Note: the PDK is modified. The flow below ran on ASAP7 with modified .lib files, in which the cells' delays, pin capacitances and power were randomly rescaled. The results are therefore not those of the original ASAP7. The other PDK files (.lef, .gds, wire RC) are unchanged.

==> src/rtl/bcd_to_binary_seq.sv <==
// bcd_to_binary_seq: converts a packed BCD word to binary one digit per clock, MSD first,
// and flags any nibble above 9.
module bcd_to_binary_seq #(
    parameter int DIGITS = 3,
    parameter int BIN_W  = 10
) (
    input  logic                  Clock,
    input  logic                  Reset,
    input  logic                  Start,
    input  logic [4*DIGITS-1:0]   BCD,
    output logic                  Busy,
    output logic                  Done,
    output logic [BIN_W-1:0]      Binary,
    output logic                  Error
);
    localparam int CNT_W = DIGITS > 1 ? $clog2(DIGITS) : 1;
    typedef enum logic [1:0] {IDLE, CONV, DONE} state_t;
    state_t              state, state_n;
    logic [4*DIGITS-1:0] sh, sh_n;
    logic [BIN_W-1:0]    acc, acc_n, bin_n;
    logic [CNT_W-1:0]    cnt, cnt_n;
    logic                err, err_n, done_n, error_n;
    logic [3:0]          digit;
    logic [BIN_W+3:0]    prod;
    assign digit = sh[4*DIGITS-1 -: 4];
    assign prod  = ({4'b0, acc} << 3) + ({4'b0, acc} << 1) + {{BIN_W{1'b0}}, digit};
    assign Busy  = state != IDLE;
    always_ff @(posedge Clock or posedge Reset) begin
        if (Reset) begin
            state  <= IDLE;
            sh     <= '0;
            acc    <= '0;
            cnt    <= '0;
            err    <= 1'b0;
            Done   <= 1'b0;
            Binary <= '0;
            Error  <= 1'b0;
        end else begin
            state  <= state_n;
            sh     <= sh_n;
            acc    <= acc_n;
            cnt    <= cnt_n;
            err    <= err_n;
            Done   <= done_n;
            Binary <= bin_n;
            Error  <= error_n;
        end
    end
    always_comb begin
        state_n = state;
        sh_n    = sh;
        acc_n   = acc;
        cnt_n   = cnt;
        err_n   = err;
        done_n  = 1'b0;
        bin_n   = Binary;
        error_n = Error;
        case (state)
            IDLE: if (Start) begin
                sh_n    = BCD;
                acc_n   = '0;
                cnt_n   = '0;
                err_n   = 1'b0;
                state_n = CONV;
            end
            CONV: begin
                acc_n = prod[BIN_W-1:0];
                err_n = err | (digit > 4'd9);
                sh_n  = sh << 4;
                cnt_n = cnt + 1'b1;
                // Last digit: publish result on this same edge so Done lines up with DONE.
                if (cnt == CNT_W'(DIGITS - 1)) begin
                    state_n = DONE;
                    done_n  = 1'b1;
                    bin_n   = err_n ? '0 : acc_n;
                    error_n = err_n;
                end
            end
            default: state_n = IDLE;
        endcase
    end
endmodule

==> config.mk <==
export PLATFORM = asap7
export DESIGN_NAME = bcd_to_binary_seq
export DESIGN_NICKNAME = d
export VERILOG_FILES = /design/src/rtl/bcd_to_binary_seq.sv
export SDC_FILE = /design/constraint.sdc
export NUM_CORES = 1
export LEC_CHECK = 0
export BC_NLDM_LIB_FILES = /design/modified/asap7sc7p5t_AO_RVT_FF_nldm_211120.lib /design/modified/asap7sc7p5t_INVBUF_RVT_FF_nldm_220122.lib /design/modified/asap7sc7p5t_OA_RVT_FF_nldm_211120.lib /design/modified/asap7sc7p5t_SIMPLE_RVT_FF_nldm_211120.lib /design/modified/asap7sc7p5t_SEQ_RVT_FF_nldm_220123.lib
export BUFFER_PORTS_ARGS = -buffer_cell BUFx2_ASAP7_75t_R
export CAP_MARGIN = 20
export CORE_UTILIZATION = 35
export CORNER = BC
export DETAILED_ROUTE_END_ITERATION = 6
export MAX_ROUTING_LAYER = M5
export PLACE_DENSITY = 0.57
export SLEW_MARGIN = 10
export SYNTH_ARGS = -nofsm -noshare
export SYNTH_HDL_FRONTEND = slang
export SYNTH_SLANG_ARGS = --single-unit
==> constraint.sdc <==
# times in ps, capacitances in fF
create_clock -name Clock -period 350 [get_ports Clock]
set_clock_uncertainty 15 [all_clocks]
set_input_delay 17.5 -clock Clock [delete_from_list [all_inputs] [get_ports Clock]]
set_output_delay 17.5 -clock Clock [all_outputs]
set_load 2 [all_outputs]
==> asap7_excerpts/config.mk <==
# Some lines of asap7/config.mk
# A value set with ?= is a default, which the design's own settings replace.
export DONT_USE_CELLS          = *x1p*_ASAP7* *xp*_ASAP7*
export DONT_USE_CELLS          += SDF* ICG*
export IO_PLACER_H             ?= M4
export IO_PLACER_V             ?= M5
export PLACE_DENSITY ?= 0.60
export MIN_ROUTING_LAYER       ?= M2
export MIN_CLK_ROUTING_LAYER   ?= M4
export MAX_ROUTING_LAYER       ?= M7
==> asap7_excerpts/tech.lef <==
# Some lines of asap7/lef/asap7_tech_1x_201209.lef
LAYER M1
  TYPE ROUTING ;
  DIRECTION VERTICAL ;
  PITCH 0.036 ;
  WIDTH 0.018 ;
END M1
LAYER M2
  TYPE ROUTING ;
  DIRECTION HORIZONTAL ;
  WIDTH 0.018 ;
  PITCH 0.045 0.036 ;
END M2
LAYER M3
  TYPE ROUTING ;
  DIRECTION VERTICAL ;
  PITCH 0.036 ;
  WIDTH 0.018 ;
END M3
LAYER M4
  TYPE ROUTING ;
  DIRECTION HORIZONTAL ;
  PITCH 0.048 ;
  WIDTH 0.024 ;
END M4
LAYER M5
  TYPE ROUTING ;
  DIRECTION VERTICAL ;
  PITCH 0.048 ;
  WIDTH 0.024 ;
END M5
LAYER M6
  TYPE ROUTING ;
  DIRECTION HORIZONTAL ;
  PITCH 0.064 ;
  WIDTH 0.032 ;
END M6
LAYER M7
  TYPE ROUTING ;
  DIRECTION VERTICAL ;
  PITCH 0.064 ;
  WIDTH 0.032 ;
  TYPE ROUTING ;
  DIRECTION VERTICAL ;
END M7
# Some lines of asap7/lef/asap7sc7p5t_28_R_1x_220121a.lef
SITE asap7sc7p5t
  CLASS CORE ;
  SIZE 0.054 BY 0.270 ;
END asap7sc7p5t
==> asap7_excerpts/setRC.tcl <==
# Some lines of asap7/setRC.tcl
# Resistance in kohm and capacitance in fF, per um of wire. Final timing uses extracted values instead.
set_layer_rc -layer M2 -resistance 4.62311E-02 -capacitance 1.84542E-01
set_layer_rc -layer M3 -resistance 3.63251E-02 -capacitance 1.53955E-01
set_layer_rc -layer M4 -resistance 2.03083E-02 -capacitance 1.89434E-01
set_layer_rc -layer M5 -resistance 1.93005E-02 -capacitance 1.71593E-01
set_layer_rc -layer M6 -resistance 1.18619E-02 -capacitance 1.76146E-01
set_layer_rc -layer M7 -resistance 1.25311E-02 -capacitance 1.47030E-01
set_wire_rc -signal -resistance 3.23151E-02 -capacitance 1.73323E-01
set_wire_rc -clock -resistance 5.13971E-02 -capacitance 1.44549E-01
==> asap7_excerpts/modified/cells.lib <==
/* Modified .lib (not the original ASAP7 values) */
/* Excerpt of the modified library that the flow read. It holds, for a selection of cell families,
   the type with the most instances after synthesis (run 1). Some cells of the worst setup path
   after layout (run 1) are included. Delay tables are given for some arcs of that path, cut to the
   rows and columns near its slews and loads. Of an arc's conditions, only those that set its delay
   on the path are kept. The other tables are samples, cut to their first index points. Units and
   nominal conditions, the same in each file, are given once. Other cells, attributes and tables are
   omitted. */
/* /design/modified/asap7sc7p5t_AO_RVT_FF_nldm_211120.lib (modified) */
library (asap7sc7p5t_AO_RVT_FF_nldm_211120) {
  delay_model : table_lookup;
  capacitive_load_unit (1,ff);
  leakage_power_unit : "1pW";
  time_unit : "1ps";
  voltage_unit : "1V";
  nom_voltage : 0.77;
  lu_table_template (delay_template_7x7_x1) {
    variable_1 : input_net_transition;
    variable_2 : total_output_net_capacitance;
  }
  cell (AO21x1_ASAP7_75t_R) {
    area : 0.08748;
    leakage_power () {
      value : 31.9859;
    }
    pin (Y) {
      direction : output;
      function : "(A1 * A2) + (B)";
      timing () {
        related_pin : "A2";
        timing_sense : positive_unate;
        timing_type : combinational;
        cell_rise (delay_template_7x7_x1) {
          index_1 ("10, 20");
          index_2 ("0.72, 1.44, 2.88");
          values ( \
            "10.8807, 12.6718, 15.8879", \
            "12.5952, 14.4302, 17.669" \
          );
        }
      }
    }
    pin (A1) {
      direction : input;
      capacitance : 0.706809;
      rise_capacitance : 0.706809;
      fall_capacitance : 0.697221;
    }
    pin (A2) {
      direction : input;
      capacitance : 0.722957;
      rise_capacitance : 0.722957;
      fall_capacitance : 0.722761;
    }
    pin (B) {
      direction : input;
      capacitance : 0.723288;
      rise_capacitance : 0.714573;
      fall_capacitance : 0.723288;
    }
  }
}
/* /design/modified/asap7sc7p5t_INVBUF_RVT_FF_nldm_220122.lib (modified) */
library (asap7sc7p5t_INVBUF_RVT_FF_nldm_211120) {
  lu_table_template (delay_template_7x7_x1) {
    variable_1 : input_net_transition;
    variable_2 : total_output_net_capacitance;
  }
  cell (BUFx2_ASAP7_75t_R) {
    area : 0.0729;
    leakage_power () {
      value : 36.531;
    }
    pin (Y) {
      direction : output;
      function : "A";
      timing () {
        related_pin : "A";
        timing_sense : positive_unate;
        timing_type : combinational;
        cell_rise (delay_template_7x7_x1) {
          index_1 ("5, 10, 20");
          index_2 ("1.44, 2.88");
          values ( \
            "13.4747, 15.9031", \
            "15.0938, 17.516", \
            "17.9631, 20.3702" \
          );
        }
      }
    }
    pin (A) {
      direction : input;
      capacitance : 0.854022;
      rise_capacitance : 0.854022;
      fall_capacitance : 0.853525;
    }
  }
  cell (INVx1_ASAP7_75t_R) {
    area : 0.04374;
    leakage_power () {
      value : 13.3726;
    }
    pin (Y) {
      direction : output;
      function : "!A";
      timing () {
        related_pin : "A";
        timing_sense : negative_unate;
        timing_type : combinational;
        cell_rise (delay_template_7x7_x1) {
          index_1 ("5, 10");
          index_2 ("0.72, 1.44, 2.88");
          values ( \
            "5.0451, 6.96343, 10.7198", \
            "6.48081, 8.59696, 12.3364" \
          );
        }
      }
    }
    pin (A) {
      direction : input;
      capacitance : 0.950365;
      rise_capacitance : 0.950312;
      fall_capacitance : 0.950365;
    }
  }
}
/* /design/modified/asap7sc7p5t_OA_RVT_FF_nldm_211120.lib (modified) */
library (asap7sc7p5t_OA_RVT_FF_nldm_211120) {
  lu_table_template (delay_template_7x7_x1) {
    variable_1 : input_net_transition;
    variable_2 : total_output_net_capacitance;
  }
  power_lut_template (power_template_7x7_x1) {
    variable_1 : input_transition_time;
    variable_2 : total_output_net_capacitance;
  }
  cell (OA211x2_ASAP7_75t_R) {
    area : 0.11664;
    leakage_power () {
      value : 50.5402;
    }
    pin (Y) {
      direction : output;
      function : "(A1 * B * C) + (A2 * B * C)";
      timing () {
        related_pin : "A2";
        timing_sense : positive_unate;
        timing_type : combinational;
        cell_rise (delay_template_7x7_x1) {
          index_1 ("5, 10");
          index_2 ("1.44, 2.88, 5.76");
          values ( \
            "17.7764, 20.5072, 24.9888", \
            "18.9061, 21.5953, 26.0875" \
          );
        }
      }
      internal_power () {
        related_pin : "C";
        when : "(!A1 * A2 * B)";
        rise_power (power_template_7x7_x1) {
          index_1 ("5, 10, 20");
          index_2 ("1.44, 2.88");
          values ( \
            "0.217684, 0.223375", \
            "0.215665, 0.221163", \
            "0.21316, 0.217805" \
          );
        }
      }
    }
    pin (A1) {
      direction : input;
      capacitance : 0.622341;
      rise_capacitance : 0.617135;
      fall_capacitance : 0.622341;
    }
    pin (A2) {
      direction : input;
      capacitance : 0.655982;
      rise_capacitance : 0.655577;
      fall_capacitance : 0.655982;
    }
    pin (B) {
      direction : input;
      capacitance : 0.50257;
      rise_capacitance : 0.50257;
      fall_capacitance : 0.494835;
    }
    pin (C) {
      direction : input;
      capacitance : 0.51435;
      rise_capacitance : 0.51435;
      fall_capacitance : 0.505013;
    }
  }
}
/* /design/modified/asap7sc7p5t_SIMPLE_RVT_FF_nldm_211120.lib (modified) */
library (asap7sc7p5t_SIMPLE_RVT_FF_nldm_250407) {
  lu_table_template (delay_template_7x7) {
    variable_1 : input_net_transition;
    variable_2 : total_output_net_capacitance;
  }
  power_lut_template (power_template_7x7) {
    variable_1 : input_transition_time;
    variable_2 : total_output_net_capacitance;
  }
  cell (AND2x2_ASAP7_75t_R) {
    area : 0.08748;
    cell_leakage_power : 47.5225;
    leakage_power () {
      value : 47.5225;
    }
    pin (Y) {
      direction : output;
      function : "(A * B)";
    }
    pin (A) {
      direction : input;
      capacitance : 0.723875;
      rise_capacitance : 0.723875;
      fall_capacitance : 0.709422;
    }
    pin (B) {
      direction : input;
      capacitance : 0.738574;
      rise_capacitance : 0.737458;
      fall_capacitance : 0.738574;
    }
  }
  cell (AND3x1_ASAP7_75t_R) {
    area : 0.08748;
    pin (Y) {
      direction : output;
      function : "(A * B * C)";
      timing () {
        related_pin : "C";
        timing_sense : positive_unate;
        timing_type : combinational;
        cell_rise (delay_template_7x7) {
          index_1 ("5, 10, 20, 40");
          index_2 ("0.72, 1.44");
          values ( \
            "18.6765, 21.5159", \
            "19.4064, 22.2407", \
            "20.7128, 23.5566", \
            "22.5954, 25.5186" \
          );
        }
      }
    }
    pin (A) {
      direction : input;
      capacitance : 0.836252;
      rise_capacitance : 0.8351;
      fall_capacitance : 0.836252;
    }
    pin (B) {
      direction : input;
      capacitance : 0.783932;
      rise_capacitance : 0.783932;
      fall_capacitance : 0.769633;
    }
    pin (C) {
      direction : input;
      capacitance : 0.826134;
      rise_capacitance : 0.826134;
      fall_capacitance : 0.810852;
    }
  }
  cell (FAx1_ASAP7_75t_R) {
    area : 0.20412;
    cell_leakage_power : 56.7177;
    leakage_power () {
      value : 56.7177;
    }
    pin (CON) {
      direction : output;
      function : "(!A * !B) + (!A * !CI) + (!B * !CI)";
      timing () {
        related_pin : "B";
        timing_sense : negative_unate;
        timing_type : combinational;
        when : "(!A * CI)";
        cell_rise (delay_template_7x7) {
          index_1 ("20, 40, 80, 160");
          index_2 ("2.88, 5.76");
          values ( \
            "26.7497, 39.6904", \
            "32.1823, 45.1687", \
            "41.571, 56.2665", \
            "54.4656, 73.589" \
          );
        }
      }
    }
    pin (SN) {
      direction : output;
      function : "(A * B * !CI) + (A * !B * CI) + (!A * B * CI) + (!A * !B * !CI)";
    }
    pin (A) {
      direction : input;
      capacitance : 2.71756;
      rise_capacitance : 2.71756;
      fall_capacitance : 2.71506;
    }
    pin (B) {
      direction : input;
      capacitance : 2.98183;
      rise_capacitance : 2.97748;
      fall_capacitance : 2.98183;
    }
    pin (CI) {
      direction : input;
      capacitance : 2.19622;
      rise_capacitance : 2.19322;
      fall_capacitance : 2.19622;
    }
  }
  cell (NAND2x1_ASAP7_75t_R) {
    area : 0.08748;
    cell_leakage_power : 54.0369;
    leakage_power () {
      value : 54.0369;
    }
    pin (Y) {
      direction : output;
      function : "(!A) + (!B)";
      timing () {
        related_pin : "A";
        timing_sense : negative_unate;
        timing_type : combinational;
        cell_rise (delay_template_7x7) {
          index_1 ("5, 10");
          index_2 ("0.72, 1.44, 2.88");
          values ( \
            "7.98759, 10.0499, 14.0588", \
            "9.6758, 11.7504, 15.7866" \
          );
        }
      }
    }
    pin (A) {
      direction : input;
      capacitance : 1.19767;
      rise_capacitance : 1.19767;
      fall_capacitance : 1.16029;
    }
    pin (B) {
      direction : input;
      capacitance : 1.19941;
      rise_capacitance : 1.19762;
      fall_capacitance : 1.19941;
    }
  }
  cell (NOR2x1_ASAP7_75t_R) {
    area : 0.08748;
    cell_leakage_power : 19.7253;
    leakage_power () {
      value : 19.7253;
    }
    pin (Y) {
      direction : output;
      function : "(!A * !B)";
      timing () {
        related_pin : "A";
        timing_sense : negative_unate;
        timing_type : combinational;
        cell_rise (delay_template_7x7) {
          index_1 ("5, 10");
          index_2 ("0.72, 1.44, 2.88");
          values ( \
            "5.28561, 6.75721, 9.63547", \
            "6.23502, 7.75359, 10.6463" \
          );
        }
      }
    }
    pin (A) {
      direction : input;
      capacitance : 1.19838;
      rise_capacitance : 1.15803;
      fall_capacitance : 1.19838;
    }
    pin (B) {
      direction : input;
      capacitance : 1.21461;
      rise_capacitance : 1.21461;
      fall_capacitance : 1.21245;
    }
  }
  cell (OR2x2_ASAP7_75t_R) {
    area : 0.08748;
    pin (Y) {
      direction : output;
      function : "(A) + (B)";
      timing () {
        related_pin : "B";
        timing_sense : positive_unate;
        timing_type : combinational;
        cell_rise (delay_template_7x7) {
          index_1 ("40, 80, 160");
          index_2 ("1.44, 2.88");
          values ( \
            "27.9713, 31.0752", \
            "34.5336, 37.7844", \
            "42.929, 46.5316" \
          );
        }
      }
    }
    pin (A) {
      direction : input;
      capacitance : 0.556895;
      rise_capacitance : 0.544666;
      fall_capacitance : 0.556895;
    }
    pin (B) {
      direction : input;
      capacitance : 0.554881;
      rise_capacitance : 0.554881;
      fall_capacitance : 0.554327;
    }
  }
  cell (OR3x1_ASAP7_75t_R) {
    area : 0.08748;
    cell_leakage_power : 27.6665;
    leakage_power () {
      value : 27.6665;
    }
    pin (Y) {
      direction : output;
      function : "(A) + (B) + (C)";
    }
    pin (A) {
      direction : input;
      capacitance : 0.634084;
      rise_capacitance : 0.634084;
      fall_capacitance : 0.632893;
    }
    pin (B) {
      direction : input;
      capacitance : 0.594791;
      rise_capacitance : 0.583416;
      fall_capacitance : 0.594791;
    }
    pin (C) {
      direction : input;
      capacitance : 0.62688;
      rise_capacitance : 0.614168;
      fall_capacitance : 0.62688;
    }
  }
  cell (TIEHIx1_ASAP7_75t_R) {
    area : 0.04374;
    cell_leakage_power : 0.475665;
    leakage_power () {
      value : 0.475665;
    }
    pin (H) {
      direction : output;
      function : "1";
    }
  }
  cell (XNOR2x1_ASAP7_75t_R) {
    area : 0.17496;
    pin (Y) {
      direction : output;
      function : "(A * B) + (!A * !B)";
      timing () {
        related_pin : "A";
        timing_sense : positive_unate;
        timing_type : combinational;
        when : "B";
        cell_rise (delay_template_7x7) {
          index_1 ("10, 20");
          index_2 ("1.44, 2.88, 5.76");
          values ( \
            "14.6966, 16.7934, 20.434", \
            "16.9832, 19.0984, 22.7707" \
          );
        }
      }
    }
    pin (A) {
      direction : input;
      capacitance : 2.37052;
      rise_capacitance : 2.30758;
      fall_capacitance : 2.37052;
    }
    pin (B) {
      direction : input;
      capacitance : 2.39593;
      rise_capacitance : 2.37578;
      fall_capacitance : 2.39593;
    }
  }
  cell (XNOR2x2_ASAP7_75t_R) {
    area : 0.16038;
    cell_leakage_power : 120.405;
    leakage_power () {
      value : 120.405;
    }
    pin (Y) {
      direction : output;
      function : "(A * B) + (!A * !B)";
      internal_power () {
        related_pin : "B";
        rise_power (power_template_7x7) {
          index_1 ("5, 10, 20");
          index_2 ("1.44, 2.88");
          values ( \
            "1.71689, 1.74398", \
            "1.70049, 1.72596", \
            "1.69054, 1.71653" \
          );
        }
      }
    }
    pin (A) {
      direction : input;
      capacitance : 1.52596;
      rise_capacitance : 1.51692;
      fall_capacitance : 1.52596;
    }
    pin (B) {
      direction : input;
      capacitance : 1.43022;
      rise_capacitance : 1.43022;
      fall_capacitance : 1.29469;
    }
  }
}
/* /design/modified/asap7sc7p5t_SEQ_RVT_FF_nldm_220123.lib (modified) */
library (asap7sc7p5t_SEQ_RVT_FF_nldm_220123) {
  lu_table_template (delay_template_7x7) {
    variable_1 : input_net_transition;
    variable_2 : total_output_net_capacitance;
  }
  power_lut_template (passive_power_template_7x1) {
    variable_1 : input_transition_time;
  }
  cell (DFFASRHQNx1_ASAP7_75t_R) {
    area : 0.37908;
    leakage_power () {
      value : 118.216;
    }
    pin (QN) {
      direction : output;
      function : "IQN";
      timing () {
        related_pin : "CLK";
        timing_sense : non_unate;
        timing_type : rising_edge;
        cell_fall (delay_template_7x7) {
          index_1 ("10, 20, 40");
          index_2 ("5.76, 11.52");
          values ( \
            "45.7607, 58.0335", \
            "47.9767, 60.2474", \
            "51.2516, 63.5297" \
          );
        }
      }
    }
    pin (CLK) {
      direction : input;
      capacitance : 0.477994;
      rise_capacitance : 0.477994;
      fall_capacitance : 0.47781;
      internal_power () {
        when : "(!D * !RESETN * !SETN * !QN)";
        rise_power (passive_power_template_7x1) {
          index_1 ("5, 10, 20");
          values ( \
            "0.438195, 0.431855, 0.425713" \
          );
        }
      }
    }
    pin (D) {
      direction : input;
      capacitance : 0.592258;
      rise_capacitance : 0.592258;
      fall_capacitance : 0.589485;
    }
    pin (RESETN) {
      direction : input;
      capacitance : 0.762764;
      rise_capacitance : 0.762764;
      fall_capacitance : 0.760288;
    }
    pin (SETN) {
      direction : input;
      capacitance : 1.10624;
      rise_capacitance : 1.104;
      fall_capacitance : 1.10624;
    }
    ff (IQN,IQNN) {
      clear : "!SETN";
      clocked_on : "CLK";
      next_state : "!D";
      preset : "!RESETN";
    }
  }
}
(results with the modified .lib)
### Use of the excerpt's cells after synthesis (run 1)

Cells by type:

| library cell | count | area of all instances (sq um) |
|---|---|---|
| DFFASRHQNx1 | 38 | 14.405 |
| INVx1 | 29 | 1.268 |
| XNOR2x2 | 13 | 2.085 |
| AO21x1 | 13 | 1.137 |
| NAND2x1 | 13 | 1.137 |
| OA211x2 | 11 | 1.283 |
| NOR2x1 | 8 | 0.700 |
| OR3x1 | 8 | 0.700 |
| AND2x2 | 7 | 0.612 |
| BUFx2 | 7 | 0.510 |
| AND3x1 | 6 | 0.525 |
| XNOR2x1 | 3 | 0.525 |
| FAx1 | 2 | 0.408 |
| OR2x2 | 2 | 0.175 |
| TIEHIx1 | 1 | 0.044 |
| other types (21) | 64 | 8.500 |
| total | 225 | 34.015 |

### Slew, load and delay along the final worst setup path (run 1)

With extracted wires. A load is pins plus wire; the timer also models wire resistance, so a delay can differ from the table's value at that load.

| launch | value |
|---|---|
| path kind | reg-to-reg |
| clock arrival at the launching flip-flop | 44.1 ps |

Arcs:

| library cell | pins | edge in and out | wire delay to the input (ps) | input transition (ps) | output load (fF) | arc delay (ps) | output arrival (ps) |
|---|---|---|---|---|---|---|---|
| DFFASRHQNx1 | CLK -> QN | rise -> fall | 0.0 | 28.6 | 7.20 | 52.2 | 96.4 |
| FAx1 | B -> CON | fall -> rise | 0.4 | 38.8 | 5.50 | 43.4 | 140.2 |
| FAx1 | CON -> SN | rise -> fall | 0.0 | 69.5 | 4.86 | 32.8 | 173.0 |
| FAx1 | B -> CON | fall -> rise | 0.5 | 85.9 | 4.80 | 52.4 | 225.8 |
| OR2x2 | B -> Y | rise -> rise | 0.3 | 71.5 | 0.88 | 31.9 | 257.9 |
| AO21x1 | A2 -> Y | rise -> rise | 0.1 | 11.5 | 1.99 | 14.1 | 272.1 |
| AO211x2 | A1 -> Y | rise -> rise | 0.1 | 12.2 | 0.76 | 16.8 | 289.1 |
| OA211x2 | A2 -> Y | rise -> rise | 0.1 | 5.9 | 2.44 | 19.8 | 308.9 |
| XNOR2x1 | A -> Y | rise -> rise | 0.2 | 13.3 | 1.72 | 15.8 | 324.9 |
| AND3x1 | C -> Y | rise -> rise | 0.2 | 14.4 | 0.82 | 20.3 | 345.5 |
| AO21x2 | B -> Y | rise -> rise | 0.1 | 11.5 | 0.67 | 9.9 | 355.5 |

| at the end point | value |
|---|---|
| arrival | 355.5 ps |
| required time | 369.1 ps |
| setup slack | 13.6 ps |

(results with the modified .lib)
==> flow_summary.ini, run 1 <==
[floorplan]
rows = 36
die_area_um2 = 141
io_pins = 28
core-area_um2 = 95.5
start_util_pct = 35.6
die_h_um = 11.9
die_x_um = 11.9

[yosys]
synth_most_common_cell = DFFASRHQNx1
synth.yosys.seq_area_share_pct = 42.3
syn_area_um2 = 34.0
synth_area_leaders = DFFASRHQNx1 42%, XNOR2x2 6.1%, OAI22x1 3.9%, AOI21x1 3.8%, OA211x2 3.8%
synth_cell_types = 36
synth_top_area_share_pct = 42.3
synthArstFlopShare_pct = 100
synth.avg_cell_area_um2 = 0.151
yosys_warnings = 1
synthCells = 225
synth-seq-cells = 38
synth.largest_area_cell = DFFASRHQNx1
synthTopCellsByCount = 38 x DFFASRHQNx1, 29 x INVx1, 13 x AO21x1, 13 x NAND2x1, 13 x XNOR2x2
synth_ff_type = DFFASRHQNx1

[clock_tree]
cts.sinks = 38
worstSkewPairLatency_ps = 44
cts_tree = done
cts-root-buf = BUFx2
cts_buffers = 5
htreeDepth = 2
clk_path_buf_depth = 2
clk_pin_slew_ps = 29
cts.repair.resized = 0

[timing]
worst_pin_slew_ps = 115
fin_crit_sh_pct = 96.1
fmax_mhz = 2970
period_needed_ps = 336
drv_slew = 0
finalHoldViolations = 0
fin_setup_tns_ps = 0
setup_viol = 0
timing.slew.headroom_pct = 64.2
rsz0062_at_grt = false

[place]
gp_congestion = 0.539
dp_hpwl_um = 462
io_buffers = 27
placed_area_um2 = 39.1

[pwr]
combPwrFrac_pct = 63.4
p_switching_uw = 624
p_int_uw = 922
peakVddDrop_uv = 8220
clkPwrFrac_pct = 6.9
power_density_nw_per_um2 = 36900
p_leak_uw = 0.0108
seq_power_share_pct = 29.7
swShare_pct = 40.4

[flow_run]
maxCapViolCount = 0

[grt]
grt_pass1_wl_um = 1050
grt_pass1_vias = 2238
grt_max_degree = 23
grt-ovfl-total = 0
groute.usage.overall_pct = 7.65

[detailed_routing]
final_antenna_net_count = 0
drt_iter0_drc = 88
drc = 0
via_count = 2301
routedWlPerCell_um = 1.61
wl_um = 631
avgViaCountPerCell = 5.88
drt-pass1-iter-count = 4

[setup_path]
worstPathMaxFanout = 5
end_kind = flop
cp-start-kind = flop
arrival_ps = 356
required_ps = 369
reg2reg_depth = 9
crit_type = flop to flop

[cells_and_area]
seqCellArea_um2 = 14.4
final_design_area_no_fill_um2 = 41.9
layout-drive-gt1-share_pct = 38.9
area_growth_pct = 23.2
finalNetCount = 335
diodes = 0
multiInputGateArea_um2 = 17.1
fill_cells = 496

[min_path]
hold_class = input pin to flop
hold_path_depth = 5

[run_status]
status = complete, no violations
## layer usage
metal  share of wire, %  wire length (µm)  track usage [%]
M2                   41               256             13.7
M3                   51               319             11.9
M4                  7.0                44             1.89
M5                  1.6                10             1.05
M6                    0                 0                -
M7                    0                 0                -
## cell families after synthesis
group	count (synthesis)	share of synthesized area (%)
AOI/OAI and AO/OA	70	25.1
and+or+nand+nor	48	13.2
buffers and inverters	43	7.29
DFF	38	42.3
xor gates and xnor gates	21	10.0
adders and majority gates	4	1.97
other	1	0.129
## flip-flops by register name, summed over array words and instances, names as in the netlist
register,flops
Error,1
sh,12
acc,9
cnt,2
Done,1
state,2
Binary,10
err,1
## layout by cell type, fill, tap and decap left out, types with 9 or more instances in the layout
| cell | count |
|---|---|
| INVx1 | 30 |
| XNOR2x2 | 13 |
| AO21x1 | 13 |
| BUFx2 | 62 |
| OAI22x1 | 9 |
| NAND2x1 | 13 |
| DFFASRHQNx1 | 38 |
| OA211x2 | 11 |
| TIEHIx1 | 38 |
| AOI21x1 | 11 |
## critical path: stages, from the launching register on
cell and delay (ps):
DFFASRHQNx1 52, FAx1 76, FAx1 52, OR2x2 32
AO21x1 14, AO211x2 17, OA211x2 20, XNOR2x1 16
AND3x1 20, AO21x2 10
## through the flow
step	cells	hold WS [ps]	setup slack (ps)	util, %	power, µW
floorplan	262	3.85	28.3	-	1360
global placement	351	15.5	23.2	40.6	1430
detailed placement	353	15.6	19.3	40.9	1440
CTS	391	0.199	15.1	43.9	1560
global route	391	1.12	3.16	43.9	1600
finish	391	1.27	13.6	43.9	1550
## path summary, 6_finish.rpt
path / start / endpoint / slack (ps)
hold / removal: BCD[11] / sh[11]$_DFFE_PP0P_ / 1
hold reg to reg: sh[4]$_DFFE_PP0P_ / sh[4]$_DFFE_PP0P_ / 16
min in group asynchronous: Reset / Error$_DFFE_PP0P_ / 3
max in group asynchronous: Reset / sh[11]$_DFFE_PP0P_ / 240
setup reg to reg: acc[0]$_DFFE_PP0P_ / Binary[8]$_DFFE_PP0P_ / 14
setup / recovery: acc[0]$_DFFE_PP0P_ / Binary[8]$_DFFE_PP0P_ / 14
## what timing repair did
| item | 4_1_cts | 5_1_grt |
|---|---|---|
| hold buffers | 30 | 0 |
| endpoints found under the hold margin | 25 | 0 |
| setup buffers | 0 | 0 |
## final cells by class
class | instances | share of cell area, %
Clock buffer | 6 | 1.29
Tap cell | 72 | 5.01
Multi-Input combinational cell | 143 | 40.8
Timing Repair Buffer | 61 | 11.0
Tie cell | 38 | 3.97
Sequential cell | 38 | 34.4
Inverter | 31 | 3.30
Clock inverter | 2 | 0.278
## power groups by stage
stage	Combinational, µW	Sequential [µW]	Clock, µW
2_1_floorplan	939	423	0
3_3_place_gp	964	467	0
3_5_place_dp	969	468	0
4_1_cts	986	461	110
5_1_grt	1020	467	114
6_report	980	459	107
Note: power is estimated with default switching activity, not from simulation.
==> run 2: changes to the inputs <==
--- a/config.mk
+++ b/config.mk
@@ -6,13 +6,13 @@
 export NUM_CORES = 1
 export LEC_CHECK = 0
 export BC_NLDM_LIB_FILES = /design/modified/asap7sc7p5t_AO_RVT_FF_nldm_211120.lib /design/modified/asap7sc7p5t_INVBUF_RVT_FF_nldm_220122.lib /design/modified/asap7sc7p5t_OA_RVT_FF_nldm_211120.lib /design/modified/asap7sc7p5t_SIMPLE_RVT_FF_nldm_211120.lib /design/modified/asap7sc7p5t_SEQ_RVT_FF_nldm_220123.lib
-export BUFFER_PORTS_ARGS = -buffer_cell BUFx2_ASAP7_75t_R
 export CAP_MARGIN = 20
 export CORE_UTILIZATION = 35
 export CORNER = BC
 export DETAILED_ROUTE_END_ITERATION = 6
+export DONT_BUFFER_PORTS = 1
 export MAX_ROUTING_LAYER = M5
-export PLACE_DENSITY = 0.57
+export PLACE_DENSITY = 0.54
 export SLEW_MARGIN = 10
 export SYNTH_ARGS = -nofsm -noshare
 export SYNTH_HDL_FRONTEND = slang
(results with the modified .lib)
==> flow_summary.ini, run 2 (synthesis results as in run 1) <==
[setup_path]
cpPeakStageDelay_ps = 76
cpMaxStageDelayCell = FAx1
cp_num_buf_inv = 0
crit_type = flop to flop
path_common_cell = FAx1
worstPathMaxFanout = 4
arrival_ps = 350
cp-start-kind = flop
r2r_start = acc[0]$_DFFE_PP0P_
end_kind = flop
required_ps = 368
crit_path_cell_trace = FAx1, FAx1, OR2x2, AO21x1, AO211x2, OA211x2, XNOR2x1, AND3x1, AO21x2
timing.rr.end = Binary[8]$_DFFE_PP0P_
crit_family = adder cells
rrSetupSlack_ps = 18
reg2reg_depth = 9

[timing]
timing.slew.headroom_pct = 64.6
fin_setup_tns_ps = 0
worst_pin_slew_ps = 113
finalHoldViolations = 0
rsz0062_at_grt = false
drv_slew = 0
fin_crit_sh_pct = 94.9
period_needed_ps = 332
setup_viol = 0
fmax_mhz = 3010

[pwr]
p_leak_uw = 0.0106
peakVddDrop_uv = 7880
clkPwrFrac_pct = 6.8
p_switching_uw = 630
p_int_uw = 938
combPwrFrac_pct = 64.8
power_density_nw_per_um2 = 38300
swShare_pct = 40.2
seq_power_share_pct = 28.4

[grt]
grt-ovfl-total = 0
grt_pass1_vias = 2038
grt_pass1_wl_um = 979
groute.usage.overall_pct = 7.06
grt_max_degree = 39

[min_path]
worstHoldStart = BCD[9]
holdPathEnd = sh[9]$_DFFE_PP0P_
hold_class = input pin to flop
hold_path_depth = 5

[detailed_routing]
drc = 0
m4WireLength_um = 34
drt_iter0_drc = 49
wl_m2_um = 261
final_antenna_net_count = 0
avgViaCountPerCell = 5.85
m3WireLength_um = 290
drt-pass1-iter-count = 3
wl_um = 596
routedWlPerCell_um = 1.58
top_layer_used = M5
via_count = 2212

[flow_run]
maxCapViolCount = 0

[cells_and_area]
reg_top3 = sh x12, Binary x10, acc x9
top_register = sh
layout_common_cells = 50 x BUFx2, 38 x DFFASRHQNx1, 38 x TIEHIx1
largest_register_ffs = 12
post-route-util_pct = 42.8
finalNetCount = 322
fin_cells = 378
final_common_cell = BUFx2
layout-drive-gt1-share_pct = 36.6
area_growth_pct = 20.3
diodes = 0

[clock_tree]
worstSkewPairLatency_ps = 43
cts.sinks = 38
htreeDepth = 2
clk_pin_slew_ps = 27
cts_tree = done
cts_buffers = 5
cts_setup_buffers = 0
cts-root-buf = BUFx2
cts.repair.resized = 0
clk_path_buf_depth = 2

[floorplan]
start_util_pct = 35.6
die_area_um2 = 141
io_pins = 28
die_x_um = 11.9
die_h_um = 11.9
rows = 36
core-area_um2 = 95.5

[place]
io_buffers = 0
gp_congestion = 0.579
dp_hpwl_um = 427
placedCellCount = 326

[run_status]
status = complete, no violations
[run 2: tightest hold or removal path: stages]
cell	delay, ps
BUFx2	12
NAND2x1	8
BUFx2	13
OA211x2	15
AOI21x1	4
[run 2: area by class of cell]
cell class              count  area [µm²]
tie cells                  38        1.66
clock buffers               8       0.656
fillers                   469        54.6
flip-flops and latches     38        14.4
well taps                  72        2.10
inverters                  31        1.39
repair buffers             48        3.63
multi-input cells         143        17.1
[run 2: metal layers]
layer / vias to the layer above / track usage (%)
M2: 1254 / 13.1
M1: 874 / -
M7: - / -
M3: 72 / 10.8
M5: 0 / 0.813
M4: 12 / 1.72
M6: 0 / -
[run 2: metrics by stage]
step	cell area, µm²	setup slack, ps	total power, µW	hold WS, ps
floorplan	35.6	28.3	1360	3.85
global placement	37.0	23.1	1410	3.98
detailed placement	37.0	19.6	1410	4.09
CTS	40.5	17.4	1570	0.267
global route	40.9	7.61	1620	0.620
finish	40.9	17.8	1570	0.464
[run 2: power by group through the flow]
stage / clock network [µW] / registers [µW] / logic, µW
2_1_floorplan: 0 / 423 / 939
3_3_place_gp: 0 / 453 / 955
3_5_place_dp: 0 / 454 / 958
4_1_cts: 108 / 447 / 1020
5_1_grt: 112 / 452 / 1050
6_report: 106 / 446 / 1020
[run 2: what timing repair did]
item / CTS / global route
hold endpoints to repair: 19 / 18
hold buffers: 39 / 4
setup endpoints to repair: 0 / 0
[run 2: worst max path at each step]
| stage | endpoint | cells after the start | start |
|---|---|---|---|
| detailed placement | Binary[8]$_DFFE_PP0P_ | 9 | acc[0]$_DFFE_PP0P_ |
| global route | Binary[8]$_DFFE_PP0P_ | 9 | acc[0]$_DFFE_PP0P_ |
| floorplan | Binary[8]$_DFFE_PP0P_ | 9 | acc[2]$_DFFE_PP0P_ |
| global placement | Binary[8]$_DFFE_PP0P_ | 9 | acc[0]$_DFFE_PP0P_ |
| CTS | Binary[8]$_DFFE_PP0P_ | 9 | acc[0]$_DFFE_PP0P_ |
| finish | Binary[8]$_DFFE_PP0P_ | 9 | acc[0]$_DFFE_PP0P_ |
